**src/rtl/x2050mpxq.sv**
```systemverilog
// Multiplexor channel buffer: DEPTH-entry FIFO shared between microcode MG orders
// and an autonomous service-in/service-out sequencer with tag timeout.
module x2050mpxq #(
  parameter int DEPTH = 4,
  parameter int DW    = 9,
  parameter int TMO   = 255
) (
  input  logic                       i_clk,
  input  logic                       i_reset,
  input  logic                       i_ros_advance,
  input  logic                       i_io_mode,
  input  logic [2:0]                 i_mg,
  input  logic                       i_dir_in,
  input  logic [DW-1:0]              i_buffer_out_bus,
  output logic [DW-1:0]              o_buffer_in_bus,
  output logic [$clog2(DEPTH):0]     o_count,
  output logic                       o_full,
  output logic                       o_empty,
  output logic                       o_overrun,
  output logic                       o_underrun,
  output logic                       o_timeout,
  output logic                       o_status_seen,
  output logic [DW-1:0]              o_mpx_bus_out,
  input  logic [DW-1:0]              i_mpx_bus_in,
  output logic                       o_mpx_service_out,
  input  logic                       i_mpx_service_in,
  input  logic                       i_mpx_status_in,
  input  logic                       i_mpx_operational_in
);
  localparam int AW = $clog2(DEPTH);
  localparam int CW = AW + 1;
  localparam int TW = $clog2(TMO + 1);
  localparam logic [1:0] S_IDLE = 2'd0, S_XFER = 2'd1, S_ACK = 2'd2;

  logic [DW-1:0] r_mem [DEPTH];
  logic [AW-1:0] r_wptr, r_rptr;
  logic [CW-1:0] r_count;
  logic          r_overrun, r_underrun, r_timeout, r_status_seen;
  logic [1:0]    r_state;
  logic [TW-1:0] r_tmo;
  logic          r_so, r_si_q, r_st_q;
  logic [DW-1:0] r_bus_out;

  logic          w_g, w_cpu_clr, w_cpu_pop, w_cpu_push;
  logic          w_full, w_empty, w_si_rise, w_st_rise, w_abort;
  logic          w_seq_push, w_seq_pop, w_push, w_pop, w_push_ok, w_pop_ok;
  logic [DW-1:0] w_push_data, w_head;

  assign w_g        = i_ros_advance & i_io_mode & ~i_reset;
  assign w_cpu_clr  = w_g & (i_mg == 3'd1);
  assign w_cpu_pop  = w_g & (i_mg == 3'd3);
  assign w_cpu_push = w_g & (i_mg == 3'd4);

  assign w_full    = (r_count == CW'(DEPTH));
  assign w_empty   = (r_count == '0);
  assign w_head    = r_mem[r_rptr];
  assign w_si_rise = i_mpx_service_in & ~r_si_q;
  assign w_st_rise = i_mpx_status_in & ~r_st_q;
  // Any condition that kicks the sequencer back to IDLE also suppresses its transfer.
  assign w_abort   = ~i_mpx_operational_in | (w_st_rise & (r_state != S_IDLE));

  // CPU has priority on a same-kind collision; the sequencer simply retries.
  assign w_seq_push = (r_state == S_XFER) & i_dir_in & ~w_full & ~w_cpu_push
                    & ~w_cpu_clr & ~w_abort;
  assign w_seq_pop  = (r_state == S_XFER) & ~i_dir_in & ~w_empty & ~w_cpu_pop
                    & ~w_cpu_clr & ~w_abort;

  assign w_push      = w_cpu_push | w_seq_push;
  assign w_pop       = w_cpu_pop | w_seq_pop;
  assign w_push_data = w_cpu_push ? i_buffer_out_bus : i_mpx_bus_in;
  assign w_pop_ok    = w_pop & ~w_empty;
  assign w_push_ok   = w_push & (~w_full | w_pop_ok);

  assign o_buffer_in_bus   = (w_cpu_pop & ~w_empty) ? w_head : '0;
  assign o_count           = r_count;
  assign o_full            = w_full;
  assign o_empty           = w_empty;
  assign o_overrun         = r_overrun;
  assign o_underrun        = r_underrun;
  assign o_timeout         = r_timeout;
  assign o_status_seen     = r_status_seen;
  assign o_mpx_bus_out     = r_bus_out;
  assign o_mpx_service_out = r_so;

  always_ff @(posedge i_clk) begin
    if (w_push_ok) r_mem[r_wptr] <= w_push_data;
  end

  always_ff @(posedge i_clk) begin
    if (i_reset || w_cpu_clr) begin
      r_wptr     <= '0;
      r_rptr     <= '0;
      r_count    <= '0;
      r_overrun  <= 1'b0;
      r_underrun <= 1'b0;
    end else begin
      if (w_push_ok) r_wptr <= r_wptr + AW'(1);
      if (w_pop_ok)  r_rptr <= r_rptr + AW'(1);
      if (w_push_ok && !w_pop_ok)      r_count <= r_count + CW'(1);
      else if (!w_push_ok && w_pop_ok) r_count <= r_count - CW'(1);
      if (w_push && !w_push_ok) r_overrun  <= 1'b1;
      if (w_cpu_pop && w_empty) r_underrun <= 1'b1;
    end
  end

  always_ff @(posedge i_clk) begin
    if (i_reset) begin
      r_state       <= S_IDLE;
      r_tmo         <= '0;
      r_so          <= 1'b0;
      r_si_q        <= 1'b0;
      r_st_q        <= 1'b0;
      r_bus_out     <= '0;
      r_timeout     <= 1'b0;
      r_status_seen <= 1'b0;
    end else begin
      r_si_q <= i_mpx_service_in;
      r_st_q <= i_mpx_status_in;
      if (w_cpu_clr) begin
        r_timeout     <= 1'b0;
        r_status_seen <= 1'b0;
      end
      // Latch lingers one cycle after service-out falls, then clears.
      if (!r_so) r_bus_out <= '0;

      if (!i_mpx_operational_in) begin
        r_state   <= S_IDLE;
        r_so      <= 1'b0;
        r_tmo     <= '0;
        r_bus_out <= '0;
      end else if (w_st_rise && r_state != S_IDLE) begin
        r_status_seen <= 1'b1;
        r_state       <= S_IDLE;
        r_so          <= 1'b0;
        r_tmo         <= '0;
      end else begin
        case (r_state)
          S_IDLE: begin
            if (w_si_rise) begin
              r_state <= S_XFER;
              r_tmo   <= '0;
            end
          end
          S_XFER, S_ACK: begin
            if (w_seq_push || w_seq_pop) begin
              if (w_seq_pop) r_bus_out <= w_head;
              r_so    <= 1'b1;
              r_state <= S_ACK;
              r_tmo   <= '0;
            end else if (r_state == S_ACK && !i_mpx_service_in) begin
              r_so    <= 1'b0;
              r_state <= S_IDLE;
              r_tmo   <= '0;
            end else if (r_tmo == TW'(TMO - 1)) begin
              r_timeout <= 1'b1;
              r_so      <= 1'b0;
              r_state   <= S_IDLE;
              r_tmo     <= '0;
            end else begin
              r_tmo <= r_tmo + TW'(1);
            end
          end
          default: begin
            r_state <= S_IDLE;
            r_so    <= 1'b0;
          end
        endcase
      end
    end
  end
endmodule

```
**config.mk**
```make
export PLATFORM = asap7
export DESIGN_NAME = x2050mpxq
export DESIGN_NICKNAME = d
export VERILOG_FILES = /design/src/rtl/x2050mpxq.sv
export SDC_FILE = /design/constraint.sdc
export NUM_CORES = 1
export LEC_CHECK = 0
export BUFFER_PORTS_ARGS = -buffer_cell BUFx2_ASAP7_75t_R
export CORE_MARGIN = 1
export CORE_UTILIZATION = 30
export CORNER = BC
export DETAILED_ROUTE_END_ITERATION = 8
export PLACE_DENSITY = 0.53
export SKIP_LAST_GASP = 1
export SYNTH_ARGS = -nofsm -noshare
export SYNTH_HDL_FRONTEND = slang
export SYNTH_SLANG_ARGS = --single-unit
export TNS_END_PERCENT = 100
```
**constraint.sdc**
```tcl
# times in ps, capacitances in fF
create_clock -name i_clk -period 570 [get_ports i_clk]
set_clock_uncertainty 15 [all_clocks]
set_input_delay 28.5 -clock i_clk [delete_from_list [all_inputs] [get_ports i_clk]]
set_output_delay 28.5 -clock i_clk [all_outputs]
set_load 0.5 [all_outputs]
```
**asap7_excerpts/config.mk**
```make
# Some lines of asap7/config.mk
# A value set with ?= is a default, which the design's own settings replace.
export DONT_USE_CELLS          = *x1p*_ASAP7* *xp*_ASAP7*
export DONT_USE_CELLS          += SDF* ICG*
export IO_PLACER_H             ?= M4
export IO_PLACER_V             ?= M5
export PLACE_DENSITY ?= 0.60
export MIN_ROUTING_LAYER       ?= M2
export MIN_CLK_ROUTING_LAYER   ?= M4
export MAX_ROUTING_LAYER       ?= M7
```
**asap7_excerpts/tech.lef**
```lef
# Some lines of asap7/lef/asap7_tech_1x_201209.lef
LAYER M1
  TYPE ROUTING ;
  DIRECTION VERTICAL ;
  PITCH 0.036 ;
  WIDTH 0.018 ;
END M1
LAYER M2
  TYPE ROUTING ;
  DIRECTION HORIZONTAL ;
  WIDTH 0.018 ;
  PITCH 0.045 0.036 ;
END M2
LAYER M3
  TYPE ROUTING ;
  DIRECTION VERTICAL ;
  PITCH 0.036 ;
  WIDTH 0.018 ;
END M3
LAYER M4
  TYPE ROUTING ;
  DIRECTION HORIZONTAL ;
  PITCH 0.048 ;
  WIDTH 0.024 ;
END M4
LAYER M5
  TYPE ROUTING ;
  DIRECTION VERTICAL ;
  PITCH 0.048 ;
  WIDTH 0.024 ;
END M5
LAYER M6
  TYPE ROUTING ;
  DIRECTION HORIZONTAL ;
  PITCH 0.064 ;
  WIDTH 0.032 ;
END M6
LAYER M7
  TYPE ROUTING ;
  DIRECTION VERTICAL ;
  PITCH 0.064 ;
  WIDTH 0.032 ;
  TYPE ROUTING ;
  DIRECTION VERTICAL ;
END M7
# Some lines of asap7/lef/asap7sc7p5t_28_R_1x_220121a.lef
SITE asap7sc7p5t
  CLASS CORE ;
  SIZE 0.054 BY 0.270 ;
END asap7sc7p5t
```
**asap7_excerpts/setRC.tcl**
```tcl
# Some lines of asap7/setRC.tcl
# kohm/um and fF/um, for estimates until the routed wires are extracted.
set_layer_rc -layer M2 -resistance 4.62311E-02 -capacitance 1.84542E-01
set_layer_rc -layer M3 -resistance 3.63251E-02 -capacitance 1.53955E-01
set_layer_rc -layer M4 -resistance 2.03083E-02 -capacitance 1.89434E-01
set_layer_rc -layer M5 -resistance 1.93005E-02 -capacitance 1.71593E-01
set_layer_rc -layer M6 -resistance 1.18619E-02 -capacitance 1.76146E-01
set_layer_rc -layer M7 -resistance 1.25311E-02 -capacitance 1.47030E-01
set_wire_rc -signal -resistance 3.23151E-02 -capacitance 1.73323E-01
set_wire_rc -clock -resistance 5.13971E-02 -capacitance 1.44549E-01
```
**asap7_excerpts/cells.lib**
```liberty
/* An excerpt, not the whole library; the values are those that the flow read. Cells: for some kinds
   of gate, the type with the most total area after synthesis of run 1. It also covers part of the
   worst setup path after synthesis of run 1. Delay tables are given for some arcs of that path, cut
   to the rows and columns near its slews and loads. All files have the units and conditions of the
   first. Everything else is left out. */
/* asap7/lib/NLDM/asap7sc7p5t_AO_RVT_FF_nldm_211120.lib.gz */
library (asap7sc7p5t_AO_RVT_FF_nldm_211120) {
  delay_model : table_lookup;
  capacitive_load_unit (1,ff);
  leakage_power_unit : "1pW";
  time_unit : "1ps";
  voltage_unit : "1V";
  input_threshold_pct_fall : 50;
  input_threshold_pct_rise : 50;
  nom_temperature : 0;
  nom_voltage : 0.77;
  output_threshold_pct_fall : 50;
  output_threshold_pct_rise : 50;
  slew_lower_threshold_pct_fall : 10;
  slew_lower_threshold_pct_rise : 10;
  slew_upper_threshold_pct_fall : 90;
  slew_upper_threshold_pct_rise : 90;
  operating_conditions (PVT_0P77V_0C) {
    process : 1;
    temperature : 0;
    voltage : 0.77;
  }
  cell (AOI21x1_ASAP7_75t_R) {
    area : 0.11664;
    leakage_power () {
      value : 80.7926;
    }
    pin (Y) {
      direction : output;
      function : "(!A1 * !B) + (!A2 * !B)";
      max_capacitance : 23.04;
    }
    pin (A1) {
      direction : input;
      capacitance : 1.23979;
      rise_capacitance : 1.22328;
      fall_capacitance : 1.23979;
    }
    pin (A2) {
      direction : input;
      capacitance : 1.08977;
      rise_capacitance : 1.08884;
      fall_capacitance : 1.08977;
    }
    pin (B) {
      direction : input;
      capacitance : 1.24162;
      rise_capacitance : 1.24162;
      fall_capacitance : 1.23913;
    }
  }
}
/* asap7/lib/NLDM/asap7sc7p5t_INVBUF_RVT_FF_nldm_220122.lib.gz */
library (asap7sc7p5t_INVBUF_RVT_FF_nldm_211120) {
  lu_table_template (delay_template_7x7_x1) {
    variable_1 : input_net_transition;
    variable_2 : total_output_net_capacitance;
  }
  cell (BUFx2_ASAP7_75t_R) {
    area : 0.0729;
    pin (Y) {
      direction : output;
      function : "A";
      max_capacitance : 92.16;
      timing () {
        related_pin : "A";
        timing_sense : positive_unate;
        timing_type : combinational;
        cell_rise (delay_template_7x7_x1) {
          index_1 ("10, 20");
          index_2 ("2.88, 5.76, 11.52, 23.04");
          values ( \
            "16.6819, 20.7855, 28.5441, 43.7948", \
            "19.4002, 23.4934, 31.2509, 46.5124" \
          );
        }
      }
    }
    pin (A) {
      direction : input;
      capacitance : 0.577042;
      rise_capacitance : 0.577042;
      fall_capacitance : 0.576706;
    }
  }
  cell (INVx1_ASAP7_75t_R) {
    area : 0.04374;
    leakage_power () {
      value : 32.6162;
    }
    pin (Y) {
      direction : output;
      function : "!A";
      max_capacitance : 46.08;
      timing () {
        related_pin : "A";
        timing_sense : negative_unate;
        timing_type : combinational;
        cell_fall (delay_template_7x7_x1) {
          index_1 ("20, 40, 80");
          index_2 ("0.72, 1.44");
          values ( \
            "7.4414, 10.1602", \
            "9.35102, 13.0167", \
            "11.6061, 16.525" \
          );
        }
      }
    }
    pin (A) {
      direction : input;
      capacitance : 0.683716;
      rise_capacitance : 0.683678;
      fall_capacitance : 0.683716;
    }
  }
}
/* asap7/lib/NLDM/asap7sc7p5t_OA_RVT_FF_nldm_211120.lib.gz */
library (asap7sc7p5t_OA_RVT_FF_nldm_211120) {
  lu_table_template (delay_template_7x7_x1) {
    variable_1 : input_net_transition;
    variable_2 : total_output_net_capacitance;
  }
  cell (OA31x2_ASAP7_75t_R) {
    area : 0.2187;
    pin (Y) {
      direction : output;
      function : "(A1 * B1) + (A2 * B1) + (A3 * B1)";
      max_capacitance : 92.16;
      timing () {
        related_pin : "A3";
        timing_sense : positive_unate;
        timing_type : combinational;
        cell_fall (delay_template_7x7_x1) {
          index_1 ("10, 20");
          index_2 ("5.76, 11.52, 23.04");
          values ( \
            "24.5489, 31.8443, 45.5036", \
            "27.2529, 34.5097, 48.1611" \
          );
        }
      }
    }
    pin (A1) {
      direction : input;
      capacitance : 0.976859;
      rise_capacitance : 0.958731;
      fall_capacitance : 0.976859;
    }
    pin (A2) {
      direction : input;
      capacitance : 0.981166;
      rise_capacitance : 0.965254;
      fall_capacitance : 0.981166;
    }
    pin (A3) {
      direction : input;
      capacitance : 1.15869;
      rise_capacitance : 1.15869;
      fall_capacitance : 1.1571;
    }
    pin (B1) {
      direction : input;
      capacitance : 0.556164;
      rise_capacitance : 0.556164;
      fall_capacitance : 0.54864;
    }
  }
}
/* asap7/lib/NLDM/asap7sc7p5t_SIMPLE_RVT_FF_nldm_211120.lib.gz */
library (asap7sc7p5t_SIMPLE_RVT_FF_nldm_250407) {
  lu_table_template (delay_template_7x7) {
    variable_1 : input_net_transition;
    variable_2 : total_output_net_capacitance;
  }
  cell (AND2x2_ASAP7_75t_R) {
    area : 0.08748;
    pin (Y) {
      direction : output;
      function : "(A * B)";
      max_capacitance : 92.16;
      timing () {
        related_pin : "B";
        timing_sense : positive_unate;
        timing_type : combinational;
        cell_rise (delay_template_7x7) {
          index_1 ("5, 10");
          index_2 ("1.44, 2.88");
          values ( \
            "14.5526, 17.064", \
            "16.0074, 18.5079" \
          );
        }
      }
    }
    pin (A) {
      direction : input;
      capacitance : 0.565527;
      rise_capacitance : 0.565527;
      fall_capacitance : 0.554236;
    }
    pin (B) {
      direction : input;
      capacitance : 0.577011;
      rise_capacitance : 0.576139;
      fall_capacitance : 0.577011;
    }
  }
  cell (AND4x1_ASAP7_75t_R) {
    area : 0.10206;
    cell_leakage_power : 60.849;
    leakage_power () {
      value : 60.849;
    }
    pin (Y) {
      direction : output;
      function : "(A * B * C * D)";
      max_capacitance : 46.08;
    }
    pin (A) {
      direction : input;
      capacitance : 0.65759;
      rise_capacitance : 0.656388;
      fall_capacitance : 0.65759;
    }
    pin (B) {
      direction : input;
      capacitance : 0.613859;
      rise_capacitance : 0.613859;
      fall_capacitance : 0.603316;
    }
    pin (C) {
      direction : input;
      capacitance : 0.612111;
      rise_capacitance : 0.612111;
      fall_capacitance : 0.600632;
    }
    pin (D) {
      direction : input;
      capacitance : 0.630056;
      rise_capacitance : 0.630056;
      fall_capacitance : 0.617848;
    }
  }
  cell (NAND2x1_ASAP7_75t_R) {
    area : 0.08748;
    cell_leakage_power : 73.0228;
    leakage_power () {
      value : 73.0228;
    }
    pin (Y) {
      direction : output;
      function : "(!A) + (!B)";
      max_capacitance : 46.08;
    }
    pin (A) {
      direction : input;
      capacitance : 1.07898;
      rise_capacitance : 1.07898;
      fall_capacitance : 1.04531;
    }
    pin (B) {
      direction : input;
      capacitance : 1.08055;
      rise_capacitance : 1.07894;
      fall_capacitance : 1.08055;
    }
  }
  cell (OR4x1_ASAP7_75t_R) {
    area : 0.10206;
    pin (Y) {
      direction : output;
      function : "(A) + (B) + (C) + (D)";
      max_capacitance : 46.08;
      timing () {
        related_pin : "B";
        timing_sense : positive_unate;
        timing_type : combinational;
        cell_fall (delay_template_7x7) {
          index_1 ("10, 20");
          index_2 ("0.72, 1.44, 2.88");
          values ( \
            "24.6858, 27.5613, 32.2623", \
            "26.8262, 29.6945, 34.3977" \
          );
        }
      }
    }
    pin (A) {
      direction : input;
      capacitance : 0.65693;
      rise_capacitance : 0.65693;
      fall_capacitance : 0.65538;
    }
    pin (B) {
      direction : input;
      capacitance : 0.613645;
      rise_capacitance : 0.602144;
      fall_capacitance : 0.613645;
    }
    pin (C) {
      direction : input;
      capacitance : 0.612334;
      rise_capacitance : 0.599666;
      fall_capacitance : 0.612334;
    }
    pin (D) {
      direction : input;
      capacitance : 0.630443;
      rise_capacitance : 0.61667;
      fall_capacitance : 0.630443;
    }
  }
}
/* asap7/lib/NLDM/asap7sc7p5t_SEQ_RVT_FF_nldm_220123.lib */
library (asap7sc7p5t_SEQ_RVT_FF_nldm_220123) {
  lu_table_template (delay_template_7x7) {
    variable_1 : input_net_transition;
    variable_2 : total_output_net_capacitance;
  }
  cell (DFFHQNx1_ASAP7_75t_R) {
    area : 0.2916;
    leakage_power () {
      value : 150.698;
    }
    pin (QN) {
      direction : output;
      function : "IQN";
      max_capacitance : 46.08;
      timing () {
        related_pin : "CLK";
        timing_sense : non_unate;
        timing_type : rising_edge;
        cell_rise (delay_template_7x7) {
          index_1 ("5, 10");
          index_2 ("0.72, 1.44, 2.88");
          values ( \
            "33.7549, 37.0862, 42.5329", \
            "35.3278, 38.6193, 44.0722" \
          );
        }
      }
    }
    pin (CLK) {
      direction : input;
      capacitance : 0.52201;
      rise_capacitance : 0.517449;
      fall_capacitance : 0.52201;
    }
    pin (D) {
      direction : input;
      capacitance : 0.62135;
      rise_capacitance : 0.62135;
      fall_capacitance : 0.619256;
    }
    ff (IQN,IQNN) {
      clocked_on : "CLK";
      next_state : "!D";
    }
  }
}
```
Cells and area after synthesis of run 1, for the excerpt's cell types --
Instances and area:
- DFFHQNx1 | number 71, area 20.704 µm²
- AOI21x1 | number 56, area 6.532 µm²
- AND4x1 | number 44, area 4.491 µm²
- AND2x2 | number 36, area 3.149 µm²
- NAND2x1 | number 32, area 2.799 µm²
- INVx1 | number 49, area 2.143 µm²
- BUFx2 | number 18, area 1.312 µm²
- OR4x1 | number 3, area 0.306 µm²
- OA31x2 | number 1, area 0.219 µm²
- types not in the excerpt (23) | number 129, area 13.880 µm²
- total | number 439, area 55.535 µm²

Slew, load and delay along the worst setup path after synthesis of run 1 --
No wires, ideal clock.
Start of the path: kind flip-flop to flip-flop, launch clock arrival 0.0 ps
Arc by arc:
- DFFHQNx1 | arc CLK to QN, edge in and out rise to rise, slew at the input 0.0 ps, output load 0.58 fF, cell delay 31.5 ps, output arrival 31.5 ps
- BUFx2 | arc A to Y, edge in and out rise to rise, slew at the input 11.7 ps, output load 6.42 fF, cell delay 22.1 ps, output arrival 53.6 ps
- INVx1 | arc A to Y, edge in and out rise to fall, slew at the input 21.9 ps, output load 1.21 fF, cell delay 9.6 ps, output arrival 63.2 ps
- OR4x1 | arc B to Y, edge in and out fall to fall, slew at the input 11.4 ps, output load 1.16 fF, cell delay 26.7 ps, output arrival 89.9 ps
- OA31x2 | arc A3 to Y, edge in and out fall to fall, slew at the input 12.6 ps, output load 7.46 fF, cell delay 27.4 ps, output arrival 117.3 ps
- OR3x1 | arc C to Y, edge in and out fall to fall, slew at the input 24.2 ps, output load 2.28 fF, cell delay 27.9 ps, output arrival 145.3 ps
- XOR2x2 | arc B to Y, edge in and out fall to rise, slew at the input 16.2 ps, output load 0.58 fF, cell delay 25.7 ps, output arrival 170.9 ps
- AND2x2 | arc B to Y, edge in and out rise to rise, slew at the input 6.6 ps, output load 1.24 fF, cell delay 14.7 ps, output arrival 185.6 ps
End of the path: data arrival time 185.6 ps, data required time 539.8 ps, path slack 354.2 ps

==> results.txt, run 1 <==
----------------------------------------------------
[Power]
  Total power density per cell area ... 7080 nW/um2
  Max IR drop VDD ... 1.62 mV
  LEAKAGE ... 40.6 nW

[Clock network]
  Sink Count ... 71
  Clock root buffer ... BUFx4
  TritonCTS clock tree ... built
  Clk buf depth ... 2
  Hold-fix buffers, CTS ... 6
  Clock latency of the later-clocked register in the worst-skew pair ... 47 ps
  Post CTS Setup Buffer Count ... 0
  Post-cts sizing count ... 0
  Number of H-tree levels ... 3
  Number of buffers added by the clock tree synthesis step ... 9
  Clock input transition at the sequential cells of the worst setup and hold paths ... 18 ps

[Route]
  Mean number of vias per cell ... 6.45
  DR WL/cell ... 1.85 um
  DRC violations left ... 0
  Total via count after detailed routing ... 3,827
  Count of nets left with antenna violations after detail routing ... 0
  Pre-Repair DR Iteration Count ... 3
  Total detailed-routing wirelength ... 1100 um
  Number of DRC markers in iteration 0 ... 94

[Worst setup path]
  Critical path type ... flop to flop
  Worst path max stage delay ... 71 ps
  Nature of the critical path endpoint ... flop
  WP data required ... 594 ps
  Crit Path Max Fanout ... 43
  Family of cells with the greatest summed delay on the critical path ... simple AND/OR/NAND/NOR gates
  Arrival time at the worst endpoint ... 350 ps
  Minimum setup slack among reg-to-reg paths ... 244 ps
  Number of buffers and inverters on the critical path ... 1
  Cell with the biggest individual delay on the critical path ... OAI21x1
  FF-to-FF path depth ... 7
  Reg-to-reg critical path endpoint ... r_wptr[1]
  CP cell instances ... NAND2x1, OR2x6, INVx4, AND2x2, OAI21x1, NAND3x2, AND3x1
  Crit start category ... flop
  Reg2reg start ... o_count[1]

[STA]
  Final-layout setup total negative slack ... 0 ps
  Slew of the pin with the lowest slew margin ... 252 ps
  Worst hold slack ... 3.94 ps
  Slew Viols, Final ... 0
  Relative slew margins ... 0.212
  Hold violation count in the final report ... 0
  Count of endpoints failing setup in the final report ... 0
  Final cycle utilization of the critical path ... 0.573
  Achievable Freq ... 3.06 GHz
  Setup repair after global routing missed its margin ... no
  Clock period minus worst slack ... 326 ps

[Finish]
  Most frequent standard cell in the layout excluding fill and tap cells ... DFFHQNx1
  Top library cells by usage in the layout, fill and taps aside ... DFFHQNx1, BUFx2, AOI21x1
  Layout-stage area growth over the synthesis result ... 14.6%
  Net count, final ... 517
  Share of cells above drive strength 1 ... 0.306
  Post-Layout Inst Area ... 63.6 um2
  Antenna Cells ... 0

[Job]
  # Max-Cap Violations ... 0

[Floorplanning]
  Core Rows ... 50
  Die Width ... 15.6 um
  Number of top-level pins ... 57
  Floorplan Core Area ... 183 um2
  DIE AREA ... 244 um2
  Effective utilization at floorplan ... 0.304
  Height of the die ... 15.6 um

[Place]
  DPL Wire Length ... 856 um
  Placer Congestion ... 0.552
  Number of buffers added on ports ... 56
  Area after DPL ... 60.5 um2

[Yosys]
  Number of distinct standard cells referenced by the synthesized netlist ... 32
  Synthesized net count ... 468
  Synthesized area divided by synthesized cell count ... 0.127 um2
  Number of standard cells after synthesis ... 439
  Synthesis warning total ... 1
  FF+latch count, synth ... 71
  Sequential-to-total area share from yosys stat ... 0.373
  Post-synthesis cell area ... 55.5 um2

[Run status]
  Result of the run ... completed

[GRT]
  Pin count of the biggest net entering global routing ... 49
  Global-route usage over all layers ... 0.0566
  Global-route wire length before repair ... 1780 um
  Overall overflow remaining after global route ... 0
  Number of global-route vias before repair ... 3,718

[Min path]
  Launch instance of the worst min-delay path ... i_mpx_operational_in
  Class of the most critical hold timing path ... input port to flop
  Worst hold path cell count ... 3
  Sink of the worst hold path ... r_state[0]

----------------------------------------------------
-- worst max-delay path by stage --
stage                     depth (start not counted)       start  slack (ps)                  to
after floorplan                                   7  r_state[1]         354                flop
after global placement                            7  o_count[1]         254         r_mem[0][7]
after detailed placement                          7  o_count[1]         248         r_mem[2][5]
after CTS                                         4        flop         245  o_buffer_in_bus[8]
after global routing                              4        flop         234  o_buffer_in_bus[8]
final                                             7  o_count[1]         244           r_wptr[1]
-- where the power goes --
| part | leakage [nW] | total (mW) | switching, mW | internal (mW) |
|---|---|---|---|---|
| Sequential | 10.4 | 0.209 | 0.00737 | 0.202 |
| Combinational | 27.8 | 0.0466 | 0.0239 | 0.0226 |
| Clock | 2.42 | 0.195 | 0.0703 | 0.124 |
| Total | 40.6 | 0.450 | 0.102 | 0.349 |
-- cells by family after synthesis --
kind of cell,share of synthesized area
AO/OA/AOI/OAI,0.223
XOR/XNOR,0.0116
buffers and inverters,0.0774
flip-flops,0.373
AND/OR/NAND/NOR,0.316
-- flip-flops by register name, summed over array words and instances, names as in the netlist, named ones only --
| name | cells |
|---|---|
| o_count | 3 |
| o_mpx_bus_out | 9 |
| o_mpx_service_out | 1 |
| o_overrun | 1 |
| o_status_seen | 1 |
| o_timeout | 1 |
| o_underrun | 1 |
| r_mem | 36 |
| r_rptr | 2 |
| r_si_q | 1 |
| r_st_q | 1 |
| r_state | 2 |
| r_tmo | 8 |
| r_wptr | 2 |
-- layout make-up --
cell class,count,area [um2]
Tap cell,100,2.92
Sequential cell,71,20.7
Inverter,51,2.29
Fill cell,906,119
Clock buffer,15,2.61
Clock inverter,1,0.0729
Multi-Input combinational cell,293,30.5
Timing Repair Buffer,62,4.52
-- worst register-to-register path, stage delays in order (launching register included) --
cell and delay (ps):
DFFHQNx1 56, NAND2x1 12, OR2x6 23, INVx4 7
AND2x2 15, OAI21x1 71, NAND3x2 90, AND3x1 29
-- stage by stage --
| step | power [mW] | util | std cells | setup slack, ps |
|---|---|---|---|---|
| after floorplan | 0.253 | - | 439 | 354 |
| after global placement | 0.262 | 0.331 | 571 | 254 |
| after detailed placement | 0.262 | 0.331 | 571 | 248 |
| after CTS | 0.453 | 0.348 | 593 | 245 |
| after global routing | 0.462 | 0.348 | 593 | 234 |
| final | 0.450 | 0.348 | 593 | 244 |
-- per-layer routing --
metal  part of all wire  global-route usage  routed length, um  vias up
M1                    -                   -                  -     1613
M2                 0.45               0.133                491     2036
M3                 0.46               0.105                500      133
M4                0.058              0.0185                 64       45
M5                0.037              0.0208                 41        0
M6                    0                   0                  0        0
M7                    0                   0                  0        -
-- synth_stat cells --
| master | number | area [um2] |
|---|---|---|
| OR4x1 | 3 | 0.306 |
| OR3x1 | 14 | 1.22 |
| BUFx2 | 18 | 1.31 |
| AO21x1 | 25 | 2.19 |
| BUFx3 | 3 | 0.262 |
| OA31x2 | 1 | 0.219 |
| AND5x1 | 2 | 0.233 |
| AND3x1 | 14 | 1.22 |
| NOR2x1 | 18 | 1.57 |
| INVx1 | 49 | 2.14 |
| AND4x1 | 44 | 4.49 |
| AO31x2 | 2 | 0.467 |
| NOR3x1 | 2 | 0.321 |
| NAND2x1 | 32 | 2.80 |
| NAND3x1 | 3 | 0.481 |
| AND2x2 | 36 | 3.15 |
| OR2x2 | 4 | 0.350 |
| OA21x2 | 7 | 0.714 |
| AO22x2 | 1 | 0.146 |
| DFFHQNx1 | 71 | 20.7 |
| NAND3x2 | 2 | 0.583 |
| AOI21x1 | 56 | 6.53 |
| OR5x1 | 4 | 0.467 |
| OAI21x1 | 5 | 0.583 |
| NOR2x2 | 1 | 0.146 |
| INVx4 | 1 | 0.0875 |
| INVx2 | 1 | 0.0583 |
| OR2x6 | 1 | 0.175 |
| BUFx6f | 3 | 0.437 |
| AO211x2 | 1 | 0.233 |
| XOR2x2 | 4 | 0.642 |
| OA211x2 | 11 | 1.28 |
(Power assumes the default switching activity.)
==> run 2, diff against run 1 <==
clock period = 320 ps   (was 570 ps; I/O delays follow)
==> results.txt, run 2 (synthesis results as in run 1) <==
----------------------------------------------------
[STA]
  Slew Viols, Final ... 0 (unchanged)
  Hold violation count in the final report ... 0 (unchanged)
  Relative slew margins ... 0.684 (+0.471)
  Achievable Freq ... 3.71 GHz
  Clock period minus worst slack ... 270 ps
  Slew of the pin with the lowest slew margin ... 101 ps (-151 ps)
  Final-layout setup total negative slack ... 0 ps (unchanged)
  Final cycle utilization of the critical path ... 0.843
  Setup repair after global routing missed its margin ... no
  Count of endpoints failing setup in the final report ... 0 (unchanged)
  Worst hold slack ... 1.40 ps (-2.54 ps)

[Worst setup path]
  Crit Path Max Fanout ... 10 (-77%)
  FF-to-FF path depth ... 7 (unchanged)
  Reg-to-reg critical path endpoint ... r_mem[2][5]
  Worst path max stage delay ... 63 ps (-8 ps)
  Critical path type ... flop to output port
  CP cell instances ... INVx1, OA211x2, AO21x1, AND2x2, BUFx2
  Crit start category ... flop
  Arrival time at the worst endpoint ... 239 ps (-112 ps)
  Cell with the biggest individual delay on the critical path ... DFFHQNx1
  WP data required ... 289 ps (-305 ps)
  Setup crit end ... o_buffer_in_bus[0]
  Minimum setup slack among reg-to-reg paths ... 53 ps (-191 ps)
  Reg2reg start ... r_state[0]
  Nature of the critical path endpoint ... output port

[Route]
  DR WL/cell ... 1.88 um (+1.4%)
  Number of DRC markers in iteration 0 ... 70 (-26%)
  Total via count after detailed routing ... 3,994 (+4.4%)
  Mean number of vias per cell ... 6.54 (+1.3%)
  Total detailed-routing wirelength ... 1150 um (+4.5%)
  Pre-Repair DR Iteration Count ... 3 (unchanged)
  Count of nets left with antenna violations after detail routing ... 0 (unchanged)
  DRC violations left ... 0 (unchanged)

[Power]
  Total power density per cell area ... 11,900 nW/um2 (+69%)
  Max IR drop VDD ... 3.01 mV (+86%)
  LEAKAGE ... 41.7 nW (+2.7%)

[Clock network]
  Number of buffers added by the clock tree synthesis step ... 9 (unchanged)
  Sink Count ... 71 (unchanged)
  Clock latency of the later-clocked register in the worst-skew pair ... 47 ps (about the same)
  Post-cts sizing count ... 0 (unchanged)
  Clock root buffer ... BUFx4
  Clk buf depth ... 2 (unchanged)
  Clock input transition at the sequential cells of the worst setup and hold paths ... 17 ps (about the same)
  Number of H-tree levels ... 3 (unchanged)
  Post CTS Setup Buffer Count ... 0 (unchanged)
  TritonCTS clock tree ... built
  Hold-fix buffers, CTS ... 20 (+14)

[Finish]
  Layout-stage area growth over the synthesis result ... 16.8%
  Top library cells by usage in the layout, fill and taps aside ... BUFx2, DFFHQNx1, AOI21x1
  Max reg flops ... 36 (unchanged)
  Antenna Cells ... 0 (unchanged)
  Register containing the most flip-flops in the final layout ... r_mem
  Most frequent standard cell in the layout excluding fill and tap cells ... BUFx2
  Net count, final ... 537 (+3.9%)
  Share of cells above drive strength 1 ... 0.331 (+0.0244)

[Place]
  Placer Congestion ... 0.535 (-3.0%)
  Number of buffers added on ports ... 56 (unchanged)
  DPL Wire Length ... 847 um (-1.1%)

[GRT]
  Global-route usage over all layers ... 0.0590 (+0.00234)
  Global-route wire length before repair ... 1820 um (+2.5%)
  Pin count of the biggest net entering global routing ... 37 (-24%)
  Number of global-route vias before repair ... 3,739 (+0.56%)
  Overall overflow remaining after global route ... 0 (unchanged)

[Floorplanning]
  Effective utilization at floorplan ... 0.304 (unchanged)
  Number of top-level pins ... 57 (unchanged)
  DIE AREA ... 244 um2 (unchanged)
  Core Rows ... 50 (unchanged)
  Floorplan Core Area ... 183 um2 (unchanged)
  Die Width ... 15.6 um (unchanged)
  Height of the die ... 15.6 um (unchanged)

[Run status]
  Result of the run ... completed

[Job]
  # Max-Cap Violations ... 0 (unchanged)

[Min path]
  Class of the most critical hold timing path ... input port to flop

----------------------------------------------------
run 2: power by group:
group | switching, mW | internal [mW] | total [mW]
clock | 0.121 | 0.192 | 0.313
combinational | 0.0451 | 0.0435 | 0.0886
sequential | 0.0130 | 0.359 | 0.372
total | 0.179 | 0.595 | 0.774
run 2: worst max-delay path: cells and delay by family (launching register included):
| family | cells | cell delay (ps) |
|---|---|---|
| flops | 1 | 63 |
| compound gates | 2 | 61 |
| buf+inv | 2 | 47 |
| simple gates | 1 | 17 |
run 2: area by class of cell:
cell class | count | area, um2
tap | 100 | 2.92
clock buffer | 14 | 2.29
timing repair buffer | 82 | 6.12
inverter | 51 | 2.29
multi-input combinational | 293 | 30.5
sequential | 71 | 20.7
fill | 923 | 118
run 2: metal layers:
layer / wire, um / global-route usage
M7: 0 / 0
M6: 0 / 0
M5: 48 / 0.0253
M4: 72 / 0.0163
M3: 533 / 0.110
M2: 492 / 0.137
run 2: how the worst min path moves through the flow:
stage,startpoint,to,cells past startpoint
2_1_floorplan,i_mpx_service_in,r_si_q,1
3_3_place_gp,i_mpx_status_in,r_st_q,2
3_5_place_dp,i_mpx_status_in,r_st_q,2
6_report,i_buffer_out_bus[0],r_mem[1][0],5
5_1_grt,i_mpx_status_in,r_st_q,5
4_1_cts,i_buffer_out_bus[0],r_mem[2][0],5
run 2: per-stage QoR:
stage          total power, mW  cells   util  setup WS (ps)  instance area, um2
3_3_place_gp             0.468    577  0.334           58.7                61.1
6_report                 0.774    611  0.354           50.3                64.9
5_1_grt                  0.793    611  0.354           41.4                64.9
3_5_place_dp             0.469    577  0.334           55.0                61.1
2_1_floorplan            0.450    439      -            104                55.5
4_1_cts                  0.778    611  0.354           48.4                64.9
==> run 3, diff against run 2 <==
ABC_AREA = 1   (was default)
clock period = 280 ps   (was 320 ps; I/O delays follow)
==> results.txt, run 3 <==
----------------------------------------------------
[Power]
  Post-route total power ... 1.02 mW (+31%)
  Internal power contribution ... 749 uW (+26%)
  Net load switching power ... 267 uW (+49%)
  LEAKAGE ... 44.3 nW (+6.3%)
  Max IR drop VDD ... 3.42 mV (+13%)
  Total power density per cell area ... 13,900 nW/um2 (+16%)
  Sequential share of power ... 0.435 (-0.046)
  Switching power share of the total ... 0.263 (+0.0313)
  Proportion of power drawn by combinational gates ... 0.214 (+0.100)
  Share of power burned in the clock network ... 0.352 (-0.053)

[Floorplanning]
  Die Width ... 16.2 um (+4.0%)
  DIE AREA ... 263 um2 (+8.2%)
  Height of the die ... 16.2 um (+4.0%)
  Core Rows ... 52 (+4.0%)
  Number of top-level pins ... 57 (unchanged)
  Floorplan Core Area ... 199 um2 (+9.0%)
  Effective utilization at floorplan ... 0.305 (+0.00119)

[Yosys]
  Leading area contributor after synthesis ... DFFHQNx1
  Leading cell types by total area after synthesis ... DFFHQNx1, OAI21x1, AO21x1
  FF+latch count, synth ... 71 (unchanged)
  Most frequently used flop master after synthesis ... DFFHQNx1
  Sequential-to-total area share from yosys stat ... 0.341 (-0.0320)
  Synthesized area divided by synthesized cell count ... 0.122 um2 (-3.2%)
  Synthesized net count ... 525 (+12%)
  Number of distinct standard cells referenced by the synthesized netlist ... 30 (-6.3%)
  Post-synthesis cell area ... 60.8 um2 (+9.4%)
  Area share of the largest cell type after synthesis ... 0.341 (-0.0320)
  Post-synthesis async set-or-reset flop share ... 0 (unchanged)
  Synthesis warning total ... 1 (unchanged)
  Dominant cell by count in the synthesized netlist ... INVx1
  Leading post-synthesis cells by instance count ... INVx1, DFFHQNx1, AO21x1, OAI21x1, NAND2x1
  Number of standard cells after synthesis ... 496 (+13%)

[Clock network]
  Clock latency of the later-clocked register in the worst-skew pair ... 48 ps (about the same)
  Clock input transition at the sequential cells of the worst setup and hold paths ... 18 ps (about the same)
  Number of H-tree levels ... 3 (unchanged)
  TritonCTS clock tree ... built
  Post CTS Setup Buffer Count ... 0 (unchanged)
  Clock root buffer ... BUFx4
  Sink Count ... 71 (unchanged)
  Clk buf depth ... 2 (unchanged)
  Hold-fix buffers, CTS ... 59 (+200%)
  Number of buffers added by the clock tree synthesis step ... 9 (unchanged)
  Post-cts sizing count ... 0 (unchanged)

[STA]
  Final-layout setup total negative slack ... 0 ps (unchanged)
  Final worst setup slack ... 14.8 ps (-35.5 ps)
  Slew Viols, Final ... 0 (unchanged)
  Relative slew margins ... 0.698 (+0.0142)
  Clock period minus worst slack ... 265 ps
  Final cycle utilization of the critical path ... 0.947
  Setup repair after global routing missed its margin ... no
  Slew of the pin with the lowest slew margin ... 96.7 ps (-4.53 ps)
  Count of endpoints failing setup in the final report ... 0 (unchanged)
  Achievable Freq ... 3.77 GHz
  Hold violation count in the final report ... 0 (unchanged)

[Route]
  M3 wire len ... 539 um (+1.1%)
  Number of DRC markers in iteration 0 ... 69 (-1.4%)
  Total detailed-routing wirelength ... 1200 um (+4.9%)
  Wire length on M2 ... 555 um (+13%)
  Pre-Repair DR Iteration Count ... 3 (unchanged)
  DRC violations left ... 0 (unchanged)
  Mean number of vias per cell ... 5.98 (-8.6%)
  DR WL/cell ... 1.68 um (-11%)
  Count of nets left with antenna violations after detail routing ... 0 (unchanged)
  Wire length on M4 ... 69 um (-4.2%)
  Total via count after detailed routing ... 4,286 (+7.3%)

[Place]
  Area after DPL ... 66.6 um2 (+9.0%)
  DPL Wire Length ... 892 um (+5.3%)
  Number of buffers added on ports ... 56 (unchanged)
  Placer Congestion ... 0.544 (+1.7%)
  # placed instances ... 643 (+11%)
  Pre-CTS setup slack ... 25.6 ps (-29.4 ps)

[Worst setup path]
  Family of cells with the greatest summed delay on the critical path ... compound AO/OA/AOI/OAI gates
  Critical path depth ... 9 (+4)
  Cell with the biggest individual delay on the critical path ... DFFHQNx1
  CP cell instances ... NAND2x2, AOI21x1, NAND2x1, OAI21x1, OA21x2, BUFx3, AO21x1, OAI21x1, BUFx2
  FF-to-FF path depth ... 9 (+2)
  Nature of the critical path endpoint ... flop
  Crit start category ... flop
  Critical Path Most Common Cell ... OAI21x1
  Number of buffers and inverters on the critical path ... 2 (unchanged)
  Worst path max stage delay ... 58 ps (-5 ps)
  Crit Path Max Fanout ... 13 (+3)
  Critical path type ... flop to flop
  WP data required ... 306 ps (+17 ps)
  Arrival time at the worst endpoint ... 292 ps (+53 ps)

[GRT]
  Pin count of the biggest net entering global routing ... 21 (-43%)
  Overall overflow remaining after global route ... 0 (unchanged)
  Global-route wire length before repair ... 1980 um (+8.8%)
  Global-route usage over all layers ... 0.0582 (-0.000711)
  Number of global-route vias before repair ... 4,159 (+11%)

[Min path]
  Worst hold path cell count ... 5 (unchanged)
  Class of the most critical hold timing path ... input port to flop

[Finish]
  Max reg flops ... 36 (unchanged)
  Top library cells by usage in the layout, fill and taps aside ... BUFx2, INVx1, DFFHQNx1
  Most frequent standard cell in the layout excluding fill and tap cells ... BUFx2
  Layout-stage area growth over the synthesis result ... 20.5%
  Share of cells above drive strength 1 ... 0.331 (+0.000434)
  Layout filler cell count ... 976 (+5.7%)
  Area of combinational cells with multiple inputs ... 34.0 um2 (+11%)
  Reg area ... 20.7 um2 (unchanged)
  Non-filler instance count after layout ... 717 (+17%)
  Net count, final ... 638 (+19%)
  Register containing the most flip-flops in the final layout ... r_mem
  Post-Layout Inst Area ... 73.2 um2 (+13%)
  Antenna Cells ... 0 (unchanged)

[Job]
  # Max-Cap Violations ... 0 (unchanged)

[Run status]
  Result of the run ... completed

----------------------------------------------------
==> run 3: path summary, 6_finish.rpt <==
path | startpoint | to | slack [ps]
hold / removal | i_mg[2] | o_status_seen | 2
setup reg to reg | r_state[1] | r_mem[0][7] | 15
setup / recovery | r_state[1] | r_mem[0][7] | 15
hold reg to reg | r_rptr[1] | flop | 26
==> run 3: layout make-up <==
type | count | area share
multi-input cells | 316 | 0.465
flip-flops and latches | 71 | 0.283
repair buffers | 126 | 0.128
inverters | 85 | 0.0520
well taps | 104 | 0.0414
clock buffers | 13 | 0.0293
clock inverters | 2 | 0.00239
==> run 3: kinds of logic (layout without fill, tap and decap cells) <==
| logic type | count (synthesis) | in the layout | share of synthesized area |
|---|---|---|---|
| AND/OR/NAND/NOR | 156 | 156 | 0.274 |
| buffers and inverters | 109 | 226 | 0.0994 |
| flip-flops | 71 | 71 | 0.341 |
| XOR/XNOR | 4 | 4 | 0.0106 |
| AO/OA/AOI/OAI | 156 | 156 | 0.276 |
==> run 3: power groups by stage <==
stage          sequential, mW  combinational [mW]  clock (mW)
6_report                0.442               0.217       0.357
2_1_floorplan           0.453               0.159           0
5_1_grt                 0.443               0.228       0.375
3_5_place_dp            0.457               0.182           0
3_3_place_gp            0.456               0.182           0
4_1_cts                 0.442               0.217       0.362
==> run 3: metrics by stage <==
stage                      util  hold slack [ps]
final                     0.367             2.14
after global routing      0.367             1.05
after CTS                 0.367            0.722
after detailed placement  0.334             14.4
after global placement    0.334             14.2
after floorplan               -            -4.66
==> run 3: per-layer routing <==
layer	vias up	share of wire	GRT usage
M1	1820	-	-
M2	2278	0.46	0.142
M3	147	0.45	0.107
M4	41	0.057	0.0176
M5	0	0.032	0.0183
M6	0	0	0
M7	-	0	0
==> run 3: tightest hold or removal path, stage by stage <==
cell and delay, ps:
BUFx2 15, NOR3x1 10, NAND2x1 8, AO32x1 17, BUFx2 12
